===== src/rtl/snn_pkg.sv =====
// Shared types and constants for the spike encoder: FSM states, LFSR mask,
// default widths and LFSR helper functions.
package snn_pkg;

    typedef enum logic [1:0] {
        IDLE = 2'd0,
        RUN  = 2'd1,
        DONE = 2'd2
    } enc_state_t;

    localparam logic [15:0] LFSR_MASK          = 16'hB400;
    localparam int          DEF_NUM_INPUTS     = 4;
    localparam int          DEF_PIXEL_SIZE     = 8;
    localparam int          DEF_NUM_STEPS      = 16;
    localparam int          DEF_PIX_ADDR_WIDTH = 10;

    function automatic logic [15:0] lfsr_step(input logic [15:0] v);
        return v[0] ? ((v >> 1) ^ LFSR_MASK) : (v >> 1);
    endfunction

    // All-zero is the lock-up state of a Galois LFSR, so it is never used as a seed.
    function automatic logic [15:0] lfsr_seed(input logic [15:0] base, input int idx);
        logic [15:0] s;
        s = base + 16'(idx);
        return (s == 16'd0) ? 16'd1 : s;
    endfunction

endpackage


===== src/rtl/spike_lfsr.sv =====
// One 16-bit Galois LFSR with synchronous load and step enable.
module spike_lfsr
    import snn_pkg::*;
(
    input  logic        clk,
    input  logic        rst,
    input  logic        load,
    input  logic        en,
    input  logic [15:0] seed,
    output logic [15:0] lfsr
);

    always_ff @(posedge clk or negedge rst) begin
        if (!rst)
            lfsr <= 16'd1;
        else if (load)
            lfsr <= seed;
        else if (en)
            lfsr <= lfsr_step(lfsr);
    end

endmodule


===== src/rtl/spike_encoder.sv =====
// Rate encoder: turns stored pixel intensities into spike trains over NUM_STEPS
// timesteps. Define SPIKE_ENCODER_LFSR_EN for stochastic (LFSR) encoding.
module spike_encoder
    import snn_pkg::*;
#(
    parameter int          NUM_INPUTS     = DEF_NUM_INPUTS,
    parameter int          PIXEL_SIZE     = DEF_PIXEL_SIZE,
    parameter int          NUM_STEPS      = DEF_NUM_STEPS,
    parameter int          PIX_ADDR_WIDTH = DEF_PIX_ADDR_WIDTH,
    parameter logic [15:0] SEED           = 16'hACE1
) (
    input  logic                      clk,
    input  logic                      rst,
    input  logic [PIX_ADDR_WIDTH-1:0] pix_addr,
    input  logic [PIXEL_SIZE-1:0]     pix_din,
    input  logic                      pix_wen,
    output logic [PIXEL_SIZE-1:0]     pix_dout,
    input  logic                      start,
    input  logic                      hold,
    output logic                      busy,
    output logic                      done,
    output logic [NUM_INPUTS-1:0]     spike_out,
    output logic                      spike_valid,
    output logic [15:0]               step
);

    localparam logic [16:0] STEPS_TOTAL = 17'(NUM_STEPS);

    enc_state_t state, next_state;
    logic [NUM_INPUTS-1:0][PIXEL_SIZE-1:0] pixel;
    logic [NUM_INPUTS-1:0]                 spike_calc;
    logic [16:0]                           cnt;
    logic                                  finished, launch, advance;

    // cnt counts emitted timesteps; RUN lingers one cycle after the last one
    // so done lands in the cycle right after the final spike_valid.
    assign finished = (cnt == STEPS_TOTAL);
    assign launch   = (state == IDLE) && start;
    assign advance  = (state == RUN) && !finished && !hold;
    assign busy     = (state == RUN);
    assign done     = (state == DONE);

    always_ff @(posedge clk or negedge rst) begin
        if (!rst)
            state <= IDLE;
        else
            state <= next_state;
    end

    always_comb begin
        next_state = state;
        case (state)
            IDLE:    if (start) next_state = RUN;
            RUN:     if (finished) next_state = DONE;
            DONE:    next_state = IDLE;
            default: next_state = IDLE;
        endcase
    end

    always_ff @(posedge clk or negedge rst) begin
        if (!rst) begin
            pixel <= '0;
        end else if (pix_wen && state != RUN) begin
            for (int i = 0; i < NUM_INPUTS; i++)
                if (pix_addr == PIX_ADDR_WIDTH'(i))
                    pixel[i] <= pix_din;
        end
    end

    always_comb begin
        pix_dout = '0;
        for (int i = 0; i < NUM_INPUTS; i++)
            if (pix_addr == PIX_ADDR_WIDTH'(i))
                pix_dout = pixel[i];
    end

`ifdef SPIKE_ENCODER_LFSR_EN
    for (genvar g = 0; g < NUM_INPUTS; g++) begin : g_lfsr
        logic [15:0] lfsr_q;

        spike_lfsr u_lfsr (
            .clk  (clk),
            .rst  (rst),
            .load (launch),
            .en   (advance),
            .seed (lfsr_seed(SEED, g)),
            .lfsr (lfsr_q)
        );

        assign spike_calc[g] = (lfsr_q[PIXEL_SIZE-1:0] < pixel[g]);
    end
`else
    logic [NUM_INPUTS-1:0][PIXEL_SIZE-1:0] acc;
    logic [NUM_INPUTS-1:0][PIXEL_SIZE:0]   acc_next;

    // Phase accumulator: the carry out fires at a rate of pixel / 2^PIXEL_SIZE.
    always_comb begin
        acc_next   = '0;
        spike_calc = '0;
        for (int i = 0; i < NUM_INPUTS; i++) begin
            acc_next[i]   = {1'b0, acc[i]} + {1'b0, pixel[i]};
            spike_calc[i] = acc_next[i][PIXEL_SIZE];
        end
    end

    always_ff @(posedge clk or negedge rst) begin
        if (!rst) begin
            acc <= '0;
        end else if (launch) begin
            acc <= '0;
        end else if (advance) begin
            for (int i = 0; i < NUM_INPUTS; i++)
                acc[i] <= acc_next[i][PIXEL_SIZE-1:0];
        end
    end
`endif

    always_ff @(posedge clk or negedge rst) begin
        if (!rst) begin
            spike_valid <= 1'b0;
            spike_out   <= '0;
            step        <= 16'd0;
            cnt         <= 17'd0;
        end else begin
            spike_valid <= advance;
            spike_out   <= advance ? spike_calc : '0;
            if (launch) begin
                cnt  <= 17'd0;
                step <= 16'd0;
            end else if (advance) begin
                cnt  <= cnt + 17'd1;
                step <= cnt[15:0];
            end
        end
    end

endmodule


===== config.mk =====
export PLATFORM = ihp-sg13g2
export DESIGN_NAME = spike_encoder
export DESIGN_NICKNAME = d
export VERILOG_FILES = /design/src/rtl/snn_pkg.sv /design/src/rtl/spike_lfsr.sv /design/src/rtl/spike_encoder.sv
export SDC_FILE = /design/constraint.sdc
export NUM_CORES = 1
export LEC_CHECK = 0
export BUFFER_PORTS_ARGS = -buffer_cell sg13g2_buf_2
export CORE_AREA = 20 20 206 209
export DETAILED_ROUTE_END_ITERATION = 7
export DIE_AREA = 0 0 226 229
export GPL_TIMING_DRIVEN = 0
export PLACE_DENSITY = 0.53
export RECOVER_POWER = 50
export REMOVE_ABC_BUFFERS = 1
export SLEW_MARGIN = 20
export SYNTH_ARGS = -nofsm -noshare
export SYNTH_HDL_FRONTEND = slang
export SYNTH_HIERARCHICAL = 1
export SYNTH_SLANG_ARGS = --single-unit

===== constraint.sdc =====
create_clock -name clk -period 3.15 [get_ports clk]
set_input_delay 0.63 -clock clk [delete_from_list [all_inputs] [get_ports clk]]
set_output_delay 0.63 -clock clk [all_outputs]
set_load 0.02 [all_outputs]

==> flow_summary.toml, run 1 <==
[clock_tree]
tritoncts = "built"
cts.repair.resized = 0
cts_hold_buf = 0
clk-insertion-delay-late_ns = 0.31
path_clk_slew_ns = 0.03
cts_setup_buffers = 0
clockRootBuffer = "buf_8"
cts.sinks = 104
clockBufferDepth = 2
cts_made_buffers = 17
h-tree-depth = 4

[routing]
dr_wl_metal4_um = 741
antenna_left = 0
vias = 5887
wl_metal2_um = 13700
wl_um = 26500
vias_per_cell = 6.58
drt_iter0_drc = 245
drc = 0
dr_wl_metal3_um = 12000
drtPass1Iterations = 4
wl_per_cell_um = 29.6

[status]
outcome = "finished, violations left"
violations = "fanout limit"

[logic_synthesis]
syn_area_sq_mm = 0.0120
yosys_warnings = 3
synthDistinctLibCells = 35
yosys_register_bits = 104
seq_area_frac_synth_pct = 42.6
syn-instance-count = 803
syn_avg_cell_area_sq_um = 14.9

[layout]
postLayoutCoreUtil_pct = 38.5
synthToLayoutAreaGrowth_pct = 10.7
seq_area_sq_mm = 0.00509
nFillCells = 2199
multi_input_area_sq_mm = 0.00614
final_common_cell = "dfrbpq_1"
drive_gt1_share_pct = 6.59
fin_area_sq_mm = 0.0132
final_cell_mix = "104 x dfrbpq_1, 99 x buf_1, 74 x nor2_1"
n_antenna_cell = 0
fin_nets = 912

[global_routing]
grt_pass1_vias = 6032
grt_pass1_wl_um = 40900
grt_max_degree = 17
grt_usage_pct = 6.90
overflow = 0
antenna_found_initial = 0

[setup_path]
crit_chain = "or4_1 > nor3_1 > a21oi_1 > buf_1 > nand2_1 > buf_1 > buf_1 > buf_1 > inv_1 > buf_1 > buf_1 > nand2_1 > xor2_1 > nor2_1"
cp.required_ns = 3.33
slowest_delay_ns = 0.24
cpMaxStageDelayCell = "buf_1"
cp-end-kind = "flop"
cp_max_fo = 8
critPathArrivalTime_ns = 2.70
cpMostUsedCell = "buf_1"
worstSetupPathType = "reg -> reg"
start_kind = "flop"

[sta]
grt_setup_unrepaired = "no"
finalSetupViolCount = 0
worstMarginPinSlew_ns = 0.479
finalSetupTns_ns = 0
holdWs_ns = 0.289
finalHoldViolations = 0
fmaxAchievable_mhz = 397
post-route-min-period_ns = 2.52
drv_fanout = 1
skew_ns = 0.0124
maxSlewViolCount = 0
max_slew_margin_pct = 80.9
worst_slack_ns = 0.631
timing.final.crit_share_pct = 80.0

[floorplan]
initial_core_util_pct = 34.8
tap_cells = 0
ios = 54
die_x_um = 226
die-area_sq_mm = 0.0518
core.rowCount = 49
core_area_sq_mm = 0.0344
chipHeight_um = 229

[placement]
dp_hpwl_um = 20100
place_congestion = 0.495
dpl-instance-area_sq_mm = 0.0125
port_buffers = 53
place_ws_ns = 0.538

[power]
peakVddDrop_mv = 10.2
p_leak_nw = 1380
p_per_area_mw_per_mm2 = 299

[flow_run]
maxCapViolCount = 0

[hold_path]
hold_class = "reg -> reg"
## cells in the mapped netlist (all sizes together)
library cell	count	area, sq um
and2	25	227
and3	12	152
a22oi	31	336
nor2b	8	72.6
a221oi	8	116
or2	12	109
or4	1	14.5
inv	41	223
buf	62	497
dfrbpq	104	5090
nand4	34	370
xor2	4	58.1
mux2	28	510
nor3	25	241
nor2	75	548
nand3	48	435
a21o	22	279
o21ai	63	572
nor4	19	250
nand2	68	497
mux4	1	38.1
or3	27	348
a21oi	37	336
and4	2	29.0
xnor2	34	494
nand2b	12	114
## layout make-up
class | count | area share, %
multi-input combinational | 596 | 46.4
clock inverter | 8 | 0.329
sequential | 104 | 38.5
timing repair buffer | 129 | 7.48
inverter | 41 | 1.68
clock buffer | 17 | 5.66
## path summary, 6_finish.rpt
kind | endpoint | depth (start not counted) | start | slack [ns]
max | acc[8] | 14 | cnt[12] | 0.63
min | step[14] | 2 | step[14] | 0.29
max reg2reg | acc[8] | 14 | cnt[12] | 0.63
min reg2reg | step[14] | 2 | step[14] | 0.29
max in group asynchronous | step[7] | 5 | rst | 1.62
min in group asynchronous | pixel[12] | 2 | rst | 0.75
## flip-flops by register name (all words and copies together), names as in the netlist
register / cells
acc: 32
pixel: 32
cnt: 17
step: 16
spike_out: 4
state: 2
spike_valid: 1
## logic make-up (layout without fill, tap and decap cells)
logic type,after synthesis,in the layout,share of synthesized area [%]
AOI/OAI and AO/OA,161,161,13.7
and+or+nand+nor,368,368,28.5
muxes,29,29,4.58
buffers and inverters,103,195,6.02
xor gates and xnor gates,38,38,4.61
DFF,104,104,42.6
## per-stage QoR
| stage | cells | total power, W |
|---|---|---|
| after floorplan | 741 | 0.00250 |
| after global placement | 794 | 0.00276 |
| after detailed placement | 870 | 0.00282 |
| after CTS | 895 | 0.00401 |
| after global routing | 895 | 0.00414 |
| final | 895 | 0.00397 |
## power breakdown
part / switching, W / internal, W / total (W)
Sequential: 0.0000921 / 0.00200 / 0.00209
Combinational: 0.000480 / 0.000219 / 0.000698
Clock: 0.000407 / 0.000769 / 0.00118
## routing by layer
metal	vias up	share of wire (%)	GRT usage (%)
Metal4	2	2.8	0
Metal1	3082	-	-
Metal2	2692	52	17.0
Metal3	111	45	11.3
Metal5	-	0.14	0
## worst max-delay path: cells and delay by family, from the launching register on
kind | cells | cell delay, ns
flip-flops | 1 | 0.21
AND/OR/NAND/NOR | 5 | 0.60
AO/OA/AOI/OAI | 1 | 0.10
buffers and inverters | 7 | 1.35
XOR/XNOR | 1 | 0.12
Power figures use the tool's default switching activity.
==> inputs of run 2 (changes only) <==
- PLACE_DENSITY: 0.53 -> 0.55
- clock period: 3.15 -> 2.15 ns (I/O delays scaled with it)
==> run 2 against run 1 <==
  * Final cell count is 0.56% higher
  * The flow still finishes with violations (fanout limit)
  * Clock skew is 0.0031 ns lower
  * Wire length is 1.9% lower
==> flow_summary.toml, run 2 (synthesized netlist as in run 1, its figures left out) <==
[power]
p_leak_nw = 1370
power_frac_seq_pct = 52.5
pwr-share-clk_pct = 29.6
p_total_w = 0.00583
peakVddDrop_mv = 15.9
netSwitchingPower_w = 0.00143
comb_power_share_pct = 17.9
internal-power_w = 0.00440
p_per_area_mw_per_mm2 = 435
swShare_pct = 24.5

[clock_tree]
clockRootBuffer = "buf_8"
tritoncts = "built"
cts.sinks = 104
cts_made_buffers = 17
h-tree-depth = 4
clk-insertion-delay-late_ns = 0.30
clockBufferDepth = 2
path_clk_slew_ns = 0.03

[sta]
fmaxAchievable_mhz = 521
worstMarginPinSlew_ns = 0.466
post-route-min-period_ns = 1.92
maxSlewViolCount = 0
max_slew_margin_pct = 81.4
skew_ns = 0.00929
drv_fanout = 1
grt_setup_unrepaired = "no"
finalHoldViolations = 0
finalSetupViolCount = 0
timing.final.crit_share_pct = 89.3
holdWs_ns = 0.283

[routing]
vias = 5879
drc = 0
drtPass1Iterations = 4
wl_um = 25900
vias_per_cell = 6.53
drt_iter0_drc = 326
antenna_left = 0
wl_per_cell_um = 28.8

[setup_path]
worstSetupPathType = "reg -> reg"
cp-end-kind = "flop"
cp.required_ns = 2.34
critPathArrivalTime_ns = 2.11
cp_max_fo = 8
start_kind = "flop"

[floorplan]
core_area_sq_mm = 0.0344
ios = 54
initial_core_util_pct = 34.8
die_x_um = 226
core.rowCount = 49
die-area_sq_mm = 0.0518
tap_cells = 0
chipHeight_um = 229

[global_routing]
grt_pass1_wl_um = 40300
grt_max_degree = 17
grt_usage_pct = 6.78
grt_pass1_vias = 5941
antenna_found_initial = 0
overflow = 0

[layout]
n_antenna_cell = 0
final_cell_mix = "104 x dfrbpq_1, 90 x buf_1, 74 x nor2_1"
synthToLayoutAreaGrowth_pct = 12.0
postLayoutCoreUtil_pct = 38.9
nFillCells = 2189
fin_nets = 917
fin_area_sq_mm = 0.0134
stdcell_count = 900
final_common_cell = "dfrbpq_1"
reg_top3 = "acc (32), pixel (32), cnt (17)"
drive_gt1_share_pct = 8.44

[status]
violations = "fanout limit"
outcome = "finished, violations left"

[placement]
dp_cells = 874
dp_hpwl_um = 19600
dpl-instance-area_sq_mm = 0.0125
place_congestion = 0.497
port_buffers = 53

[flow_run]
maxCapViolCount = 0

[hold_path]
hold_class = "reg -> reg"
==> run 2: per-stage QoR <==
step	setup TNS, ns	setup slack, ns
after floorplan	-75.97	-1.79
after global placement	-179.69	-4.05
after detailed placement	-11.61	-0.506
after CTS	0	0.00683
after global routing	0	0.00354
final	0	0.230
==> run 2: final timing paths <==
check	from	end	slack (ns)	depth (start not counted)
setup reg to reg	cnt[12]	acc[24]	0.23	14
hold reg to reg	step[12]	step[12]	0.28	2
max in group asynchronous	rst	step[4]	0.88	5
hold / removal	step[12]	step[12]	0.28	2
min in group asynchronous	rst	cnt[15]	0.69	3
setup / recovery	cnt[12]	acc[24]	0.23	14
==> run 2: worst max-delay path: stages (launching register included) <==
cell      delay, ns
dfrbpq_1       0.21
or4_1          0.23
nor3_2         0.10
a21oi_1        0.08
buf_2          0.14
nand2_1        0.09
buf_4          0.14
buf_4          0.13
buf_4          0.13
buf_4          0.12
inv_2          0.09
buf_4          0.13
nand2_1        0.05
xor2_1         0.11
nor2_1         0.04
==> run 2: routing by layer <==
layer / GRT usage, % / vias to the layer above / wire (um)
Metal5: 0 / - / 18
Metal4: 0 / 3 / 703
Metal3: 11.1 / 78 / 11900
Metal2: 16.6 / 2711 / 13400
Metal1: - / 3087 / -
==> run 2: power groups by stage <==
| stage | combinational, W | sequential (W) | clock [W] |
|---|---|---|---|
| detailed placement | 0.00104 | 0.00309 | 0 |
| global placement | 0.000932 | 0.00309 | 0 |
| CTS | 0.00106 | 0.00306 | 0.00176 |
| global route | 0.00117 | 0.00308 | 0.00184 |
| finish | 0.00104 | 0.00306 | 0.00173 |
| floorplan | 0.000575 | 0.00309 | 0 |
==> run 2: area by class of cell <==
cell class                      instances  area [sq um]  area share, %
Multi-Input combinational cell        596          6160           46.0
Sequential cell                       104          5090           38.0
Timing Repair Buffer                  134          1120           8.36
Clock buffer                           17           749           5.59
Inverter                               41           225           1.68
Clock inverter                          8          43.5          0.325
==> run 2: timing repair <==
action	in CTS	in global routing
resized for setup	14	7
cloned	0	0
hold buffers	0	0
pin swaps	0	2
setup buffers	0	2
endpoints found under the setup margin	36	36
==> inputs of run 3 (changes only) <==
- CORE_AREA: 20 20 206 209 -> 20 20 169 172
- DIE_AREA: 0 0 226 229 -> 0 0 189 192
- PLACE_DENSITY: 0.55 -> 0.8
==> run 3 against run 2 <==
  * The run still ends with fanout limit unresolved
  * Clock power hardly changed
  * Fmax is 4.7% lower
  * Setup slack worse by 0.094 ns
  * Global-route usage is 2.7 points higher
  * Final cell count is 0.33% lower
  * Critical path depth is 7 lower
  * Combinational power hardly changed
  * Sequential cell count stayed put
  * Wire length is 3.0% lower
  * Largest power group unchanged
==> flow_summary.toml, run 3 (synthesized netlist as in run 1, its figures left out) <==
[clock_tree]
cts.sinks = 104
cts_made_buffers = 17
h-tree-depth = 4
path_clk_slew_ns = 0.03
clk-insertion-delay-late_ns = 0.31
clockBufferDepth = 2
tritoncts = "built"
cts_setup_buffers = 0
clockRootBuffer = "buf_8"

[routing]
drc = 0
vias = 6154
drt_iter0_drc = 367
drtPass1Iterations = 4
antenna_left = 0
wl_um = 25200
vias_per_cell = 6.86
wl_per_cell_um = 28.0

[status]
violations = "fanout limit"
outcome = "finished, violations left"

[setup_path]
slowest_delay_ns = 0.32
r2r_end = "acc[7]"
rr_startpoint = "cnt[9]"
worstSetupPathType = "in -> out"
cp_max_fo = 8
critPathArrivalTime_ns = 1.58
crit_chain = "buf_2 > nor4_1 > nand2_1 > nor3_2 > a22oi_1 > nand2_1 > buf_2"
worstRegToRegCells = 12
reg2reg_setup_slack_ns = 0.19
cp.required_ns = 1.72
start_kind = "input pin"
cpMaxStageDelayCell = "nor3_2"
cp-end-kind = "output pin"

[layout]
postLayoutCoreUtil_pct = 60.7
synthToLayoutAreaGrowth_pct = 11.2
drive_gt1_share_pct = 8.03
final_common_cell = "dfrbpq_1"
fin_area_sq_mm = 0.0133
seq_area_sq_mm = 0.00509
n_antenna_cell = 0
reg_top3 = "acc (32), pixel (32), cnt (17)"
final_cell_mix = "104 x dfrbpq_1, 91 x buf_1, 74 x nor2_1"
multi_input_area_sq_mm = 0.00617
nFillCells = 1141
fin_nets = 914

[global_routing]
overflow = 0
grt_pass1_wl_um = 40200
grt_pass1_vias = 6049
grt_max_degree = 17
antenna_found_initial = 0
grt_usage_pct = 9.48

[placement]
dpl-instance-area_sq_mm = 0.0125
port_buffers = 53
dp_hpwl_um = 18700
place_ws_ns = -0.0443
place_congestion = 0.537

[floorplan]
die_x_um = 189
chipHeight_um = 192
core.rowCount = 39
initial_core_util_pct = 54.5
core_area_sq_mm = 0.0219
die-area_sq_mm = 0.0363
tap_cells = 0
ios = 54

[hold_path]
min_to = "step[13]"
hold_class = "reg -> reg"
min_from = "step[13]"
hold_path_depth = 2

[power]
peakVddDrop_mv = 11.0
p_total_w = 0.00580
p_leak_nw = 612
p_per_area_mw_per_mm2 = 436

[sta]
max_slew_margin_pct = 82.4
timing.final.crit_share_pct = 93.7
finalHoldViolations = 0
skew_ns = 0.0133
drv_fanout = 1
grt_setup_unrepaired = "no"
worstMarginPinSlew_ns = 0.441
fmaxAchievable_mhz = 496
finalSetupViolCount = 0
maxSlewViolCount = 0
post-route-min-period_ns = 2.01
worst_slack_ns = 0.136

[flow_run]
maxCapViolCount = 0
[run 3: layout make-up]
cell class / count / share of cell area (%)
Inverter: 41 / 1.68
Clock buffer: 17 / 5.63
Clock inverter: 8 / 0.327
Sequential cell: 104 / 38.3
Multi-Input combinational cell: 596 / 46.4
Timing Repair Buffer: 131 / 7.69
[run 3: how the worst max path moves through the flow]
stage	end	startpoint	slack [ns]	depth (start not counted)
after global placement	acc[24]	cnt[0]	-4.00	8
final	pix_dout[4]	pix_addr[6]	0.14	7
after detailed placement	acc[23]	cnt[12]	-0.04	12
after global routing	acc[7]	cnt[6]	0.01	12
after floorplan	acc[0]	cnt[0]	-1.79	8
after CTS	acc[24]	cnt[12]	0.02	13
[run 3: worst max-delay path: cells and delay by family]
family,cells,cell delay [ns]
and+or+nand+nor,4,0.82
AOI/OAI and AO/OA,1,0.15
buffers and inverters,2,0.18
[run 3: what timing repair did]
action                     CTS  global route
hold buffers                 0             0
resized for setup            4             8
setup endpoints to repair   11            17
[run 3: power by group]
group | switching [W] | internal [W]
Clock | 0.000588 | 0.00113
Combinational | 0.000694 | 0.000334
Sequential | 0.000134 | 0.00293
Total | 0.00142 | 0.00439
[run 3: through the flow]
step | cells | hold slack (ns) | TNS, ns
floorplan | 741 | 0.295 | -75.97
global route | 897 | 0.314 | 0
CTS | 898 | 0.292 | 0
global placement | 794 | 0.277 | -178.54
finish | 897 | 0.289 | 0
detailed placement | 873 | 0.285 | -0.220
[run 3: metal layers]
metal | GRT usage, % | routed length, um
Metal3 | 14.6 | 11100
Metal4 | 0.387 | 1350
Metal2 | 24.1 | 12600
Metal5 | 0 | 36
